===== src/rtl/freq_meter_if.sv =====
// freq_meter_if: bundles the measured input and the measurement results.
//   sig_in      - square wave to measure (asynchronous to the meter clock)
//   period_out  - clkin cycles between the last two rising edges of sig_in
//   high_out    - clkin cycles sig_in was high within that period
//   valid       - one-cycle strobe, new period_out/high_out this cycle
//   timeout     - sticky: no rising edge seen for MAXCNT cycles
//   meas_active - meter is in its MEASURE state
// master: the side that drives sig_in and consumes the results.
// slave : the meter itself.
interface freq_meter_if;
    logic        sig_in;
    logic [31:0] period_out;
    logic [31:0] high_out;
    logic        valid;
    logic        timeout;
    logic        meas_active;

    modport master (
        output sig_in,
        input  period_out, high_out, valid, timeout, meas_active
    );

    modport slave (
        input  sig_in,
        output period_out, high_out, valid, timeout, meas_active
    );
endinterface


===== src/rtl/freq_meter.sv =====
// freq_meter: measures period and high time of a slow square wave in clkin
// cycles. Results are registered and announced by a one-cycle valid strobe;
// a sticky timeout flags an input that stopped toggling.
// Ports:
//   clkin  - meter clock, all state updates on its rising edge
//   reset  - synchronous, active-high; clears everything, back to WAIT_FIRST
//   bus    - freq_meter_if.slave (sig_in in, measurement results out)
// Parameter:
//   MAXCNT - timeout limit in clkin cycles (2 .. 2^32-1)
module freq_meter #(
    parameter logic [31:0] MAXCNT = 32'd50000000
) (
    input  logic         clkin,
    input  logic         reset,
    freq_meter_if.slave  bus
);

    typedef enum logic {WAIT_FIRST = 1'b0, MEASURE = 1'b1} state_t;

    state_t      r_state;
    state_t      w_state_nxt;

    // r_sync[0] = s1, r_sync[1] = s2, r_sync[2] = s3 (previous s2)
    logic [2:0]  r_sync;
    logic [31:0] r_cnt;
    logic [31:0] r_hcnt;
    logic [31:0] r_period;
    logic [31:0] r_high;
    logic        r_valid;
    logic        r_timeout;

    logic        w_s2;
    logic        w_rise;
    logic        w_tmo;
    logic        w_meas_active;

    assign w_s2   = r_sync[1];
    assign w_rise = r_sync[1] & ~r_sync[2];
    // A rise in the same cycle as the limit wins: the period is still valid.
    assign w_tmo  = (r_state == MEASURE) && !w_rise && (r_cnt >= MAXCNT);

    // State register
    always_ff @(posedge clkin) begin
        if (reset) r_state <= WAIT_FIRST;
        else       r_state <= w_state_nxt;
    end

    // Next-state logic
    always_comb begin
        w_state_nxt = r_state;
        case (r_state)
            WAIT_FIRST: if (w_rise) w_state_nxt = MEASURE;
            MEASURE:    if (w_tmo)  w_state_nxt = WAIT_FIRST;
            default:    w_state_nxt = WAIT_FIRST;
        endcase
    end

    // Output logic
    always_comb begin
        w_meas_active = 1'b0;
        if (r_state == MEASURE) w_meas_active = 1'b1;
    end

    // Synchronizer plus edge-history register
    always_ff @(posedge clkin) begin
        if (reset) r_sync <= 3'b000;
        else       r_sync <= {r_sync[1:0], bus.sig_in};
    end

    // Counters and result registers. Counting restarts at 1 on a rise because
    // the rise cycle itself is the first cycle (and first high cycle) of the
    // new period. The timeout path clears cnt, so cnt never exceeds MAXCNT.
    always_ff @(posedge clkin) begin
        if (reset) begin
            r_cnt     <= 32'd0;
            r_hcnt    <= 32'd0;
            r_period  <= 32'd0;
            r_high    <= 32'd0;
            r_valid   <= 1'b0;
            r_timeout <= 1'b0;
        end else begin
            r_valid <= 1'b0;
            case (r_state)
                WAIT_FIRST: begin
                    if (w_rise) begin
                        r_cnt  <= 32'd1;
                        r_hcnt <= 32'd1;
                    end else begin
                        r_cnt  <= 32'd0;
                        r_hcnt <= 32'd0;
                    end
                end
                MEASURE: begin
                    if (w_rise) begin
                        r_period  <= r_cnt;
                        r_high    <= r_hcnt;
                        r_valid   <= 1'b1;
                        r_timeout <= 1'b0;
                        r_cnt     <= 32'd1;
                        r_hcnt    <= 32'd1;
                    end else if (w_tmo) begin
                        r_timeout <= 1'b1;
                        r_period  <= 32'd0;
                        r_high    <= 32'd0;
                        r_cnt     <= 32'd0;
                        r_hcnt    <= 32'd0;
                    end else begin
                        r_cnt <= r_cnt + 32'd1;
                        if (w_s2) r_hcnt <= r_hcnt + 32'd1;
                    end
                end
                default: begin
                    r_cnt  <= 32'd0;
                    r_hcnt <= 32'd0;
                end
            endcase
        end
    end

    assign bus.period_out  = r_period;
    assign bus.high_out    = r_high;
    assign bus.valid       = r_valid;
    assign bus.timeout     = r_timeout;
    assign bus.meas_active = w_meas_active;

endmodule


===== src/flat_wrapper.sv =====
// flat-port wrapper written by rule: the top's interface ports become plain ports
module freq_meter_flat 
#(
    parameter logic [31:0] MAXCNT = 32'd50000000
)
  (clkin, reset, bus_sig_in, bus_period_out, bus_high_out, bus_valid, bus_timeout, bus_meas_active);
  freq_meter_if bus_i ();
  input  logic clkin;
  input  logic reset;
  input wire logic [$bits(bus_i.sig_in)-1:0] bus_sig_in;
  output wire logic [$bits(bus_i.period_out)-1:0] bus_period_out;
  output wire logic [$bits(bus_i.high_out)-1:0] bus_high_out;
  output wire logic [$bits(bus_i.valid)-1:0] bus_valid;
  output wire logic [$bits(bus_i.timeout)-1:0] bus_timeout;
  output wire logic [$bits(bus_i.meas_active)-1:0] bus_meas_active;
  assign bus_i.sig_in = bus_sig_in;
  assign bus_period_out = bus_i.period_out;
  assign bus_high_out = bus_i.high_out;
  assign bus_valid = bus_i.valid;
  assign bus_timeout = bus_i.timeout;
  assign bus_meas_active = bus_i.meas_active;
  freq_meter #(.MAXCNT(MAXCNT)) u_core (.clkin(clkin), .reset(reset), .bus(bus_i));
endmodule

===== config.mk =====
export PLATFORM = asap7
export DESIGN_NAME = freq_meter_flat
export DESIGN_NICKNAME = d
export VERILOG_FILES = /design/src/rtl/freq_meter_if.sv /design/src/rtl/freq_meter.sv /design/src/flat_wrapper.sv
export SDC_FILE = /design/constraint.sdc
export NUM_CORES = 1
export LEC_CHECK = 0
export BUFFER_PORTS_ARGS = -buffer_cell BUFx2_ASAP7_75t_R
export CELL_PAD_IN_SITES_DETAIL_PLACEMENT = 1
export CELL_PAD_IN_SITES_GLOBAL_PLACEMENT = 2
export CORE_ASPECT_RATIO = 0.5
export CORE_MARGIN = 1
export CORE_UTILIZATION = 39
export CORNER = BC
export CTS_CLUSTER_DIAMETER = 8
export DETAILED_ROUTE_END_ITERATION = 16
export PLACE_DENSITY = 0.87
export SLEW_MARGIN = 20
export SYNTH_ARGS = -nofsm -noshare
export SYNTH_HDL_FRONTEND = slang
export SYNTH_SLANG_ARGS = --single-unit
export TNS_END_PERCENT = 10

===== constraint.sdc =====
# times in ps, capacitances in fF
create_clock -name clkin -period 300 [get_ports clkin]
set_input_delay 60 -clock clkin [delete_from_list [all_inputs] [get_ports clkin]]
set_output_delay 60 -clock clkin [all_outputs]
set_load 1 [all_outputs]

== Word level (Yosys, flattened, before mapping) ==
Index checks and enable logic that the tools add are counted.
Storage, ports and cells
  bits in registers: 134
  input port bits: 3
  output and inout port bits: 67
  logic and storage cells: 38
Operators by class
  add/subtract/negate cells: 2
  order comparisons: 1
  eq/ne operators: 1
  multiplexer cells: 17
  bitwise logic cells: 3
  reductions and logical operators: 6
Operators by type and width (number)
  $mux W32: 8
  $pmux W32 S2: 2
  $add A32 B1 Y32 const B: 2
  $ge A32 B26 Y1 const B: 1
  $mux W1: 6
  $ne A4 B4 Y1 const B: 1
  $logic_and A1 B1 Y1: 2
  $not A1 Y1: 2
  $pmux W1 S2: 1
  $reduce_and A2 Y1: 1
  $reduce_bool A2 Y1: 1
  $reduce_or A2 Y1: 1
  $and A1 B1 Y1: 1
  $logic_not A1 Y1: 1

== Longest topological paths before layout ==
Gate-level depths: netlist of the first run.
  depth after elaboration: 8
  mapped depth: 8

== Least setup slack after synthesis of the first run ==
OpenSTA, ideal clock, no wires.
  path kind: register -> register
  from: register u_core.r_cnt[1]
  to: register u_core.r_cnt[22]
  data arrival time: 229.9 ps
  setup slack: 54.9 ps
  stages on the path, launching flop included: 7
  path buffers: 0
  cells stage by stage: DFFHQNx1 OR5x2 OR4x1 OR4x2 OR4x1 NAND2x1 AND3x2
On the way
  cells in the longest elaborated chain, start to end: 5
  elaborated cells between the ends (all ways): 6
  classes of those cells: add/sub: 1; order compare: 1; mux: 3; reduce/logical: 1
Ends and longest elaborated chain
  from (decl): line freq_meter.sv:25  | logic [31:0] r_cnt;
  from (signal assigned): line freq_meter.sv:108  | r_cnt <= r_cnt + 32'd1;
  $ge A32 B26 Y1: line freq_meter.sv:40  | assign w_tmo = (r_state == MEASURE) && !w_rise && (r_cnt >= MAXCNT);
  $logic_and A1 B1 Y1: line freq_meter.sv:40
  $mux W32 *: line freq_meter.sv:101  | end else if (w_tmo) begin
  $mux W32 *: line freq_meter.sv:94  | if (w_rise) begin
  $pmux W32 S2 *: line freq_meter.sv:83  | case (r_state)
Every way passes the cells marked *; elsewhere a longest branch is shown, timed or not.
A chain may end at the register's enable or synchronous reset.

== Worst setup path after layout of the first run ==
  from: register u_core.r_cnt[13]
  to: register u_core.r_cnt[5]
On the way
  cells in the longest elaborated chain, start to end: 5
Ends and longest elaborated chain (line)
  $ge A32 B26 Y1: freq_meter.sv:40
  $logic_and A1 B1 Y1: freq_meter.sv:40
  $mux W32: freq_meter.sv:101
  $mux W32: freq_meter.sv:94
  $pmux W32 S2: freq_meter.sv:83
Every way passes these cells.

==> results summary, run 1 <==
The flow ran to the end, and the final reports show no timing, DRC or antenna violations. Before antenna repair, the detailed router went through 4 iterations. The count of buffer and inverter cells on the critical path came out at 1. Grouping stages by cell kind, the critical path spends the most delay in simple AND/OR/NAND/NOR gates.

The growth of design area from synthesis to finish is 16.0%. The number of cells on the worst reg-to-reg path is 6. The number of buffers inserted during clock tree synthesis came out at 17. The startpoint identified for the worst register-to-register timing path is u_core.r_cnt[13].

The total DRC errors in the routed layout came out at 0. The gate count of the mapped netlist is 543. The worst hold-check path type is in2reg. The count of max-cap constraint violations is 0. The areal power density over the cells is 17300 mW/mm². The port buffer count came out at 69. Setup repair after global routing left no endpoint under its margin.

The global router's overall resource usage is 6.88%. The signal on the critical path passes through OR4x1, OR5x1, OA21x2, OA211x2, BUFx3, AND2x2. The placement-stage cell area came out at 83.3 µm². The final weighted congestion in routability-driven placement came out at 0.523. The width of the chip is 21.9 µm. Across all register-to-register paths, the minimum setup slack is 28 ps. The post-synthesis instance area came out at 77.2 µm². The post-cts gate resize count came out at 0. The tree is rooted in a BUFx4_ASAP7_75t_R. The vias per cell is 7.04. The register area share after synthesis is 50.6%. The signal arrival time at the worst endpoint is 329 ps.

The end-of-flow core utilization is 46.5%. The largest individual stage delay along the critical path comes from the cell OA211x2_ASAP7_75t_R. TritonCTS built the clock tree. The initial standard-cell utilization of the core is 40.1%. The final period utilization came out at 90.6%. In this run the tightest slew margin relative to its limit is 66.0%. The starting DRC count in detailed routing came out at 126. Cells with a size suffix above 1 make up 27.5% of the layout.

The number of rows in the core area came out at 36. The die span in y came out at 11.9 µm. The clock-pin slew on the worst setup and hold paths came out at 12 ps. The maximum buffer depth of the clock tree is 2.

The critical path depth is 6. The smallest clock period supported by the final layout is computed as 272 ps. The timing-limited maximum frequency is 3680 MHz. For this run, the leading register cell type out of synthesis is DFFHQNx1_ASAP7_75t_R.

Setup violations remaining at the end of the flow were counted as 0. The maximum number of pins on one net before global-route repair is 48. The detailed-placement wirelength estimate came out at 959 µm. The commonest cells after synthesis are DFFHQNx1_ASAP7_75t_R (134), INVx1_ASAP7_75t_R (92), OAI22x1_ASAP7_75t_R (64). The sequential cells in the finished layout cover a total of 39.1 µm². The number of library cell types mapped by synthesis came out at 31. The leakage power of the design came out at 54.6 nW. The final net count came out at 619. The hold violation count in the final report was 0. The maximum resistive drop on vdd is 4.74 mV. The total die area is 262 µm². The total non-filler cell area in the finished layout is 89.6 µm². The largest single stage delay on the critical path is 52 ps. The worst hold path startpoint is bus_sig_in. Post-CTS timing repair inserted 0 buffers for setup. The total wire length came out at 1390 µm.

The pre-CTS worst setup slack is 28.9 ps. Setup slack on the critical path of the routed design comes to 28.3 ps. The overflow left after global routing came out at 0. By area the synthesized netlist is led by DFFHQNx1_ASAP7_75t_R (51%), OAI22x1_ASAP7_75t_R (12%), INVx1_ASAP7_75t_R (5.2%), AND3x1_ASAP7_75t_R (3.9%), OR3x1_ASAP7_75t_R (2.8%). The summed negative setup slack over all endpoints came out at 0 ps. The worst setup path is launched from a flop. The post-route antenna net violation count came out at 0. The multi-input gate area in the final layout came out at 31.8 µm².

After detailed routing, the average wire length per cell comes to 1.98 µm. The via count of the first global-routing pass came out at 4988. The flip-flop and latch count after synthesis is 134. For this run, the number of Yosys warnings is 1. The total power of the final layout came out at 0.00155 W. In this run the worst setup path terminates at u_core.r_cnt[5].

The number of top-level design ports came out at 70. In this run the worst setup path begins at u_core.r_cnt[13]. The share of the synthesized area in the top cell type is 50.6%. The largest total area in the synthesized netlist belongs to DFFHQNx1_ASAP7_75t_R. The antenna diode count is 0. The average cell area after synthesis came out at 0.142 µm².

The global-route wire length before repair is 2330 µm. The async set-reset flop share out of synthesis is 0%. The worst register-to-register path ends at u_core.r_cnt[5]. The H-tree depth reported by CTS came out at 4. By instance count, the leading cell after synthesis is DFFHQNx1_ASAP7_75t_R. Hold repair after CTS inserted 0 buffers. The biggest fanout along the worst timing path came out at 32. The clock latency of the later-clocked register in the worst-skew pair is 62 ps. The tree built by TritonCTS fans out to 134 sinks. The worst setup path is of the reg2reg kind. The slew at the pin closest to its max-slew limit is 109 ps. STA classifies the critical path endpoint as a flop. The core region is 193 µm².

Summing over every cut layer, the via total after detailed routing is 4928. The final count of pins violating max slew was 0. The final worst clock skew is 4.14 ps. For the worst setup path, the data required time is 358 ps.

Counting the fill cells in the layout gives 1179.
## flip-flops by register name, summed over array words and instances (netlist names)
signal and flops:
u_core.r_state 1, u_core.bus.valid 1, u_core.bus.period_out 32, u_core.r_hcnt 32
u_core.bus.high_out 32, u_core.r_sync 3, u_core.bus.timeout 1, u_core.r_cnt 32
## cell usage in the layout (no fill, tap or decap), types with 5 or more instances in the layout
master                count
OAI22x1_ASAP7_75t_R      64
OAI21x1_ASAP7_75t_R      14
OA21x2_ASAP7_75t_R       13
OR2x2_ASAP7_75t_R        13
INVx1_ASAP7_75t_R        92
XOR2x2_ASAP7_75t_R        7
OR4x1_ASAP7_75t_R        13
NAND2x1_ASAP7_75t_R      23
NOR2x1_ASAP7_75t_R       10
AND2x2_ASAP7_75t_R       12
AOI211x1_ASAP7_75t_R      5
BUFx3_ASAP7_75t_R         5
BUFx10_ASAP7_75t_R       16
OA211x2_ASAP7_75t_R      12
BUFx2_ASAP7_75t_R        69
TIELOx1_ASAP7_75t_R       6
DFFHQNx1_ASAP7_75t_R    134
AND3x1_ASAP7_75t_R       34
OR3x1_ASAP7_75t_R        25
AO21x1_ASAP7_75t_R       18
## metal layers
layer / track usage [%] / wire length (µm) / up-vias
M7: 0 / 0 / -
M6: 0 / 0 / 0
M5: 2.40 / 54 / 0
M4: 2.75 / 77 / 67
M3: 13.1 / 629 / 163
M2: 15.6 / 624 / 2701
M1: - / - / 1997
## cells by family (layout without fill, tap and decap cells)
logic type / count (synthesis) / count (layout) / share of synthesized area [%]
simple gates: 146 / 146 / 17.5
compound gates: 134 / 134 / 22.2
flops: 134 / 134 / 50.6
buf+inv: 121 / 201 / 8.18
xor+xnor: 7 / 7 / 1.45
other cells: 1 / 6 / 0.0567
## final cells by class
class,instances,area share (%)
tie cells,6,0.293
flip-flops and latches,134,43.6
multi-input cells,287,35.5
inverters,92,4.49
well taps,72,2.34
repair buffers,78,6.76
clock inverters,6,0.570
clock buffers,25,6.40
## worst min-delay path by stage
stage / endpoint / slack (ps) / cells after the start
5_1_grt: u_core.r_sync[0] / 8 / 2
6_report: u_core.r_sync[0] / 11 / 2
2_1_floorplan: u_core.r_sync[1] / 33 / 1
3_5_place_dp: u_core.r_sync[1] / 34 / 1
3_3_place_gp: u_core.r_sync[1] / 33 / 1
4_1_cts: u_core.r_sync[0] / 10 / 2
## power by group
part / switching [W] / leakage, nW / total [W] / internal [W]
logic: 0.0000156 / 26.7 / 0.0000211 / 0.00000541
clock network: 0.000290 / 5.95 / 0.000847 / 0.000556
registers: 0.00000259 / 22.0 / 0.000679 / 0.000676
total: 0.000309 / 54.6 / 0.00155 / 0.00124
## stage by stage
stage | hold WS [ps] | instances
after global routing | 7.64 | 700
after floorplan | 32.7 | 548
final | 11.2 | 700
after detailed placement | 34.3 | 669
after global placement | 33.4 | 669
after CTS | 9.88 | 700
Note: power is estimated with default switching activity, not from simulation.
==> run 2, diff against run 1 <==
--- a/config.mk
+++ b/config.mk
@@ -5,16 +5,16 @@
 export SDC_FILE = /design/constraint.sdc
 export NUM_CORES = 1
 export LEC_CHECK = 0
-export BUFFER_PORTS_ARGS = -buffer_cell BUFx2_ASAP7_75t_R
 export CELL_PAD_IN_SITES_DETAIL_PLACEMENT = 1
 export CELL_PAD_IN_SITES_GLOBAL_PLACEMENT = 2
 export CORE_ASPECT_RATIO = 0.5
 export CORE_MARGIN = 1
-export CORE_UTILIZATION = 39
+export CORE_UTILIZATION = 40
 export CORNER = BC
 export CTS_CLUSTER_DIAMETER = 8
 export DETAILED_ROUTE_END_ITERATION = 16
-export PLACE_DENSITY = 0.87
+export DONT_BUFFER_PORTS = 1
+export PLACE_DENSITY = 0.84
 export SLEW_MARGIN = 20
 export SYNTH_ARGS = -nofsm -noshare
 export SYNTH_HDL_FRONTEND = slang
==> constraint.sdc (replaced) <==
# times in ps, capacitances in fF
create_clock -name clkin -period 300 [get_ports clkin]
set_input_delay 75 -clock clkin [delete_from_list [all_inputs] [get_ports clkin]]
set_output_delay 75 -clock clkin [all_outputs]
set_load 1 [all_outputs]
==> run 2 against run 1 <==
  * Critical path depth is 1 higher
  * First-iteration DRC count is 7.1% lower
  * Final cell count is 9.6% lower
  * Clock power is 9.8% lower
  * Clock skew is 1.1 ps higher
  * Clock-buffer cell count is 1 lower
  * Largest cell class unchanged
  * Largest power group unchanged
==> results summary, run 2 (synthesis results as in run 1) <==
The run finished with clean final reports. The final period utilization came out at 88.8% (-1.7 points). The relative contribution of sequential cells to total power came out at 46.4% (+2.5 points). The worst setup path is launched from a flop. The end-of-flow core utilization is 44.1% (-2.4 points).

The pre-CTS worst setup slack is 34.7 ps (+5.75 ps). The maximum buffer depth of the clock tree is 2 (unchanged). The final worst clock skew is 5.25 ps (+1.11 ps). In the layout the commonest cells are DFFHQNx1_ASAP7_75t_R (134), INVx1_ASAP7_75t_R (92), OAI22x1_ASAP7_75t_R (64), AND3x1_ASAP7_75t_R (34), OR3x1_ASAP7_75t_R (25). The non-filler instance count after layout is 633 (-9.6%). The final net count came out at 551 (-11%).

The area of the core region came to 191 µm² (-1.1%). The hold violation count in the final report is 0 (unchanged). The M2 layer wirelength in the final routing came out at 608 µm (-2.6%). The maximum resistive drop on vdd is 4.18 mV (-12%).

The number of buffers inserted during clock tree synthesis was 17 (unchanged). The starting DRC count in detailed routing came out at 117 (-7.1%). The portion of total power attributed to the clock network is 52.2% (-2.5 points).

The worst slew margin relative to its limit is 75.2% (+9.2 points). The worst setup path is of the reg2reg kind. The overflow left after global routing came out at 0 (unchanged). The detail-routed net length per standard cell came out at 2.14 µm (+8.2%).

The total wire length came out at 1360 µm (-2.2%). The detailed-placement wirelength estimate is 948 µm (-1.2%). The worst hold path belongs to the class in2reg. Tracing the worst setup path back leads to its startpoint at u_core.r_cnt[13].

The antenna diode count is 0 (unchanged). The hold-fix buffer count after cts came out at 0 (unchanged). The detailed-router iteration count before antenna repair is 4 (unchanged).

The maximum number of pins on one net before global-route repair is 35 (-27%). The post-route antenna net violation count is 0 (unchanged). In this run the critical register-to-register path is launched from u_core.r_cnt[13]. The final count of pins violating max slew is 0 (unchanged). The summed negative setup slack over all endpoints came out at 0 ps (unchanged). TritonCTS built the clock tree. The initial standard-cell utilization of the core is 40.5% (+0.44 points). The share of final-layout standard cells stronger than drive strength 1 is 18.9% (-8.7 points). The internal reg-to-reg setup slack came out at 34 ps (+5 ps). The internal power summed over all cells is 0.00115 W (-6.8%). The count of max-cap constraint violations came out at 0 (unchanged). The number of top-level design ports came out at 70 (unchanged).

Setup repair after global routing left no endpoint under its margin. The final-layout worst hold slack is 6.99 ps (-4.24 ps). The count of buffers added by post-CTS timing repair for setup is 0 (unchanged). The required time reported for the critical path endpoint came out at 347 ps (-10 ps).

The time the worst path needs with I/O delays and setup was 266 ps (-5.24 ps). The via count of the first global-routing pass is 4605 (-7.7%). The clock-pin slew on the worst setup and hold paths is 12 ps (about the same). The library cell used most frequently in the layout, excluding fill and tap cells, is DFFHQNx1_ASAP7_75t_R. The die span in y came out at 11.8 µm (-1.0%). The worst hold path startpoint is reset. The port buffer count is 0 (-100%). The M4 routed wirelength came to 95 µm (+23%). The number of rows in the core area came out at 36 (unchanged). The timing-limited maximum frequency is 3750 MHz (+2.0%). The vias per cell is 7.36 (+4.5%). The width of the chip came out at 21.6 µm (-1.1%). The global router's overall resource usage is 6.79% (-0.088 points). The areal power density over the cells is 17400 mW/mm² (+0.79%). The total DRC errors in the routed layout came out at 0 (unchanged). The minimum setup slack in the final design was 33.5 ps (+5.24 ps). The global-route wire length before repair is 2220 µm (-4.8%).

The growth of design area from synthesis to finish came out at 8.84%. The total setup violations reported at the end of the flow came to 0 (unchanged). The net switching component of the power was 0.000309 W (about the same).

The slew at the pin closest to its max-slew limit came out at 79.5 ps (-29.3 ps). The M3 wirelength from detailed routing was 593 µm (-5.7%). The clock latency of the later-clocked register in the worst-skew pair is 63 ps (about the same). The total die area is 256 µm² (-2.2%). The part of the power in combinational logic came to 1.3% (about the same). The biggest fanout along the worst timing path is 15 (-53%). The H-tree depth reported by CTS is 4 (unchanged).

The final weighted congestion in routability-driven placement was 0.521 (-0.44%). The total placed cells including tap cells came out at 601 (-10%). The number of vias after detailed routing is 4657 (-5.5%).

The signal arrival time at the worst endpoint is 314 ps (-16 ps). The leakage power of the design was 49.4 nW (-9.6%). The worst setup path is captured at a flop. The post-cts gate resize count came out at 0 (unchanged). The switching part of the total came to 21.1% (+1.1 points). Clock tree synthesis selected as its root buffer the cell BUFx4_ASAP7_75t_R. The total clock sinks is 134 (unchanged).
==> run 2: critical path, stage by stage (launching register included) <==
cell and delay, ps:
DFFHQNx1_ASAP7_75t_R 50, OR4x1_ASAP7_75t_R 40, OR5x1_ASAP7_75t_R 40, OAI21x1_ASAP7_75t_R 18, AOI21x1_ASAP7_75t_R 32, BUFx3_ASAP7_75t_R 35, OA21x2_ASAP7_75t_R 21, AOI211x1_ASAP7_75t_R 11
==> run 2: metal layers <==
| metal | part of all wire [%] | track usage (%) | up-vias |
|---|---|---|---|
| M1 | - | - | 1862 |
| M2 | 45 | 15.7 | 2567 |
| M3 | 44 | 12.0 | 157 |
| M4 | 7.0 | 3.14 | 71 |
| M5 | 4.2 | 2.78 | 0 |
| M6 | 0 | 0 | 0 |
| M7 | 0 | 0 | - |
==> run 2: path summary, 6_finish.rpt <==
check                                  to  cells after the start
setup / recovery         u_core.r_hcnt[6]                      7
hold / removal           u_core.r_sync[1]                      1
setup reg to reg         u_core.r_hcnt[6]                      7
hold reg to reg   u_core.bus.high_out[29]                      1
==> run 2: cell type report <==
type | instances | area (µm²)
clock buffers | 24 | 4.94
tie cells | 6 | 0.262
fillers | 1112 | 107
well taps | 72 | 2.10
flip-flops and latches | 134 | 39.1
clock inverters | 8 | 0.656
multi-input cells | 287 | 31.8
inverters | 92 | 4.02
repair buffers | 10 | 1.17
==> run 2: power groups by stage <==
stage | Combinational [W] | Sequential (W) | Clock, W
global placement | 0.0000196 | 0.000700 | 0
floorplan | 0.0000204 | 0.000699 | 0
finish | 0.0000195 | 0.000679 | 0.000764
detailed placement | 0.0000197 | 0.000700 | 0
CTS | 0.0000197 | 0.000679 | 0.000771
global route | 0.0000206 | 0.000678 | 0.000796
==> run 2: metrics by stage <==
| stage | cell area, µm² | total power (W) |
|---|---|---|
| finish | 84.0 | 0.00146 |
| global route | 84.0 | 0.00149 |
| CTS | 84.0 | 0.00147 |
| detailed placement | 78.4 | 0.000719 |
| global placement | 78.4 | 0.000719 |
| floorplan | 77.4 | 0.000719 |
==> run 3, diff against run 2 <==
==> constraint.sdc (replaced) <==
# times in ps, capacitances in fF
create_clock -name clkin -period 300 [get_ports clkin]
set_input_delay 30 -clock clkin [delete_from_list [all_inputs] [get_ports clkin]]
set_output_delay 30 -clock clkin [all_outputs]
set_load 1 [all_outputs]
==> run 3 against run 2 <==
  * Critical path depth unchanged
  * Core utilization grew 0.28 points
  * Non-clock buffer count up 8
  * Sequential cell count did not move
  * Final area is 0.62% higher
  * Largest power group unchanged
==> results summary, run 3 (synthesis results as in run 1) <==
The final count of pins violating max slew was 0 (unchanged). The timing-limited maximum frequency came to 3810 MHz (+1.4%). The M4 routed wirelength came out at 89 µm (-6.3%). The total clock sinks came out at 134 (unchanged). The clock-pin slew on the worst setup and hold paths came out at 11 ps (about the same).

The worst slew margin relative to its limit is 68.0% (-7.1 points). The share of final-layout standard cells stronger than drive strength 1 was 20.0% (+1.1 points). The width of the chip is 21.6 µm (unchanged). The global-route wire length before repair is 2230 µm (+0.54%). The maximum resistive drop on vdd is 4.23 mV (+1.3%). The final-layout worst hold slack was 4.59 ps (-2.41 ps). The M3 wirelength from detailed routing is 611 µm (+3.0%).

The run finished with clean final reports. The detail-routed net length per standard cell is 2.13 µm (-0.52%). The kind of cell with the highest combined delay on the critical path is compound AO/OA/AOI/OAI gates. The M2 layer wirelength in the final routing came out at 610 µm (+0.33%). CTS placed an instance of BUFx4_ASAP7_75t_R at the clock tree root.

The worst hold-check path type is in2reg. The final weighted congestion in routability-driven placement is 0.524 (+0.73%). The total die area came out at 256 µm² (unchanged).

The signal arrival time at the worst endpoint is 310 ps (-4 ps). The worst hold path cell count came out at 4 (+3). The maximum buffer depth of the clock tree came to 2 (unchanged). The critical path depth is 7 (unchanged). The final worst clock skew came out at 4.78 ps (-0.475 ps). The count of buffer and inverter cells on the critical path is 1 (unchanged). The leakage power of the design came to 49.8 nW (+0.75%). The number of rows in the core area is 36 (unchanged).

The slowest library cell on the worst path is DFFHQNx1_ASAP7_75t_R. The number of top-level design ports was 70 (unchanged). The initial standard-cell utilization of the core is 40.5% (unchanged).

The post-route antenna net violation count came out at 0 (unchanged). The H-tree depth reported by CTS came to 4 (unchanged). The total setup violations reported at the end of the flow is 0 (unchanged). The count of buffers added by post-CTS timing repair for setup came out at 0 (unchanged). The CTS tree is built. The antenna diode count came out at 0 (unchanged). The die span in y came out at 11.8 µm (unchanged). The total wire length came to 1370 µm (+0.74%). The summed negative setup slack over all endpoints is 0 ps (unchanged). The time the worst path needs with I/O delays and setup is 263 ps (-3.70 ps). The hold violation count in the final report is 0 (unchanged).

Traced cell by cell, the critical path runs through OR4x1, OR5x1, OAI21x1, AOI21x1, BUFx3, OA21x2, AOI211x1. The final period utilization is 87.6% (-1.2 points). The detailed-placement wirelength estimate came out at 949 µm (about the same). The area of the core region is 191 µm² (unchanged).

The category of the critical setup timing path is reg2reg. The clock latency of the later-clocked register in the worst-skew pair was 63 ps (about the same). The placement-stage cell area was 78.5 µm² (+0.11%). The starting DRC count in detailed routing came to 105 (-10%). The areal power density over the cells came out at 17200 mW/mm² (-1.0%). The slew at the pin closest to its max-slew limit is 102 ps (+22.8 ps). The final-layout fill cell count is 1100 (-1.1%). The total non-filler cell area in the finished layout was 84.5 µm² (+0.62%). The global router's overall resource usage came out at 6.82% (+0.031 points). The number of cells on the worst reg-to-reg path came out at 7 (unchanged).

The highest cell delay on the worst timing path was 50 ps (about the same). The maximum number of pins on one net before global-route repair was 34 (-2.9%). The library cells used most frequently in the layout, excluding fill and tap cells, are DFFHQNx1_ASAP7_75t_R (134), INVx1_ASAP7_75t_R (92), OAI22x1_ASAP7_75t_R (64), AND3x1_ASAP7_75t_R (34), OR3x1_ASAP7_75t_R (25). The type of destination of the critical path is a flop. The biggest fanout along the worst timing path came out at 15 (unchanged). The detailed-router iteration count before antenna repair came to 4 (unchanged).

Setup repair after global routing left no endpoint under its margin. The final net count came out at 559 (+1.5%). The total DRC errors in the routed layout came out at 0 (unchanged). The vias per cell is 7.31 (-0.70%). The library cell used most frequently in the layout, excluding fill and tap cells, is DFFHQNx1_ASAP7_75t_R. The count of max-cap constraint violations is 0 (unchanged). The required time reported for the critical path endpoint is 347 ps (about the same). The number of vias after detailed routing came to 4683 (+0.56%). The number of buffers inserted during clock tree synthesis is 17 (unchanged). The via count of the first global-routing pass is 4531 (-1.6%). The growth of design area from synthesis to finish is 9.52%. The port buffer count is 0 (unchanged).

The overflow left after global routing is 0 (unchanged). STA classifies the critical path startpoint as a flop.
## run 3: worst paths after layout
| kind | start | to | slack, ps |
|---|---|---|---|
| hold / removal | bus_sig_in | u_core.r_sync[0] | 5 |
| hold reg to reg | u_core.r_hcnt[29] | u_core.bus.high_out[29] | 32 |
| setup reg to reg | u_core.r_cnt[13] | u_core.r_hcnt[6] | 37 |
| setup / recovery | u_core.r_cnt[13] | u_core.r_hcnt[6] | 37 |
## run 3: area by class of cell
cell class                 count  area (µm²)  area share [%]
sequential                   134        39.1            46.2
multi-input combinational    287        31.8            37.6
clock buffer                  28        5.23            6.19
inverter                      92        4.02            4.76
tap                           72        2.10            2.48
timing repair buffer          18        1.76            2.09
clock inverter                 4       0.292           0.345
tie                            6       0.262           0.310
## run 3: metal layers
metal	part of all wire, %	vias up	global-route usage, %
M6	0	0	0
M3	45	171	12.0
M4	6.5	72	3.12
M5	4.0	0	2.45
M2	45	2562	16.2
M7	0	-	0
M1	-	1878	-
## run 3: per-stage QoR
| step | cells | utilization, % | setup WS, ps | power (W) |
|---|---|---|---|---|
| 6_report | 641 | 44.4 | 37.2 | 0.00146 |
| 5_1_grt | 641 | 44.4 | 25.1 | 0.00149 |
| 4_1_cts | 641 | 44.4 | 36.2 | 0.00147 |
| 3_5_place_dp | 602 | 41.2 | 35.8 | 0.000719 |
| 3_3_place_gp | 602 | 41.2 | 38.9 | 0.000719 |
| 2_1_floorplan | 548 | - | 54.9 | 0.000719 |
## run 3: tightest hold or removal path, delay by kind of cell
kind	cells	cell delay (ps)
buffers and inverters	3	35
and+or+nand+nor	1	13
## run 3: what timing repair did
item | in CTS | in global routing
resized for setup | 0 | 0
endpoints found under the hold margin | 9 | 0
hold buffers | 7 | 0
## run 3: power by group
part / internal [W] / total [W] / switching, W
Combinational: 0.00000645 / 0.0000222 / 0.0000157
Sequential: 0.000677 / 0.000679 / 0.00000257
Clock: 0.000480 / 0.000755 / 0.000275
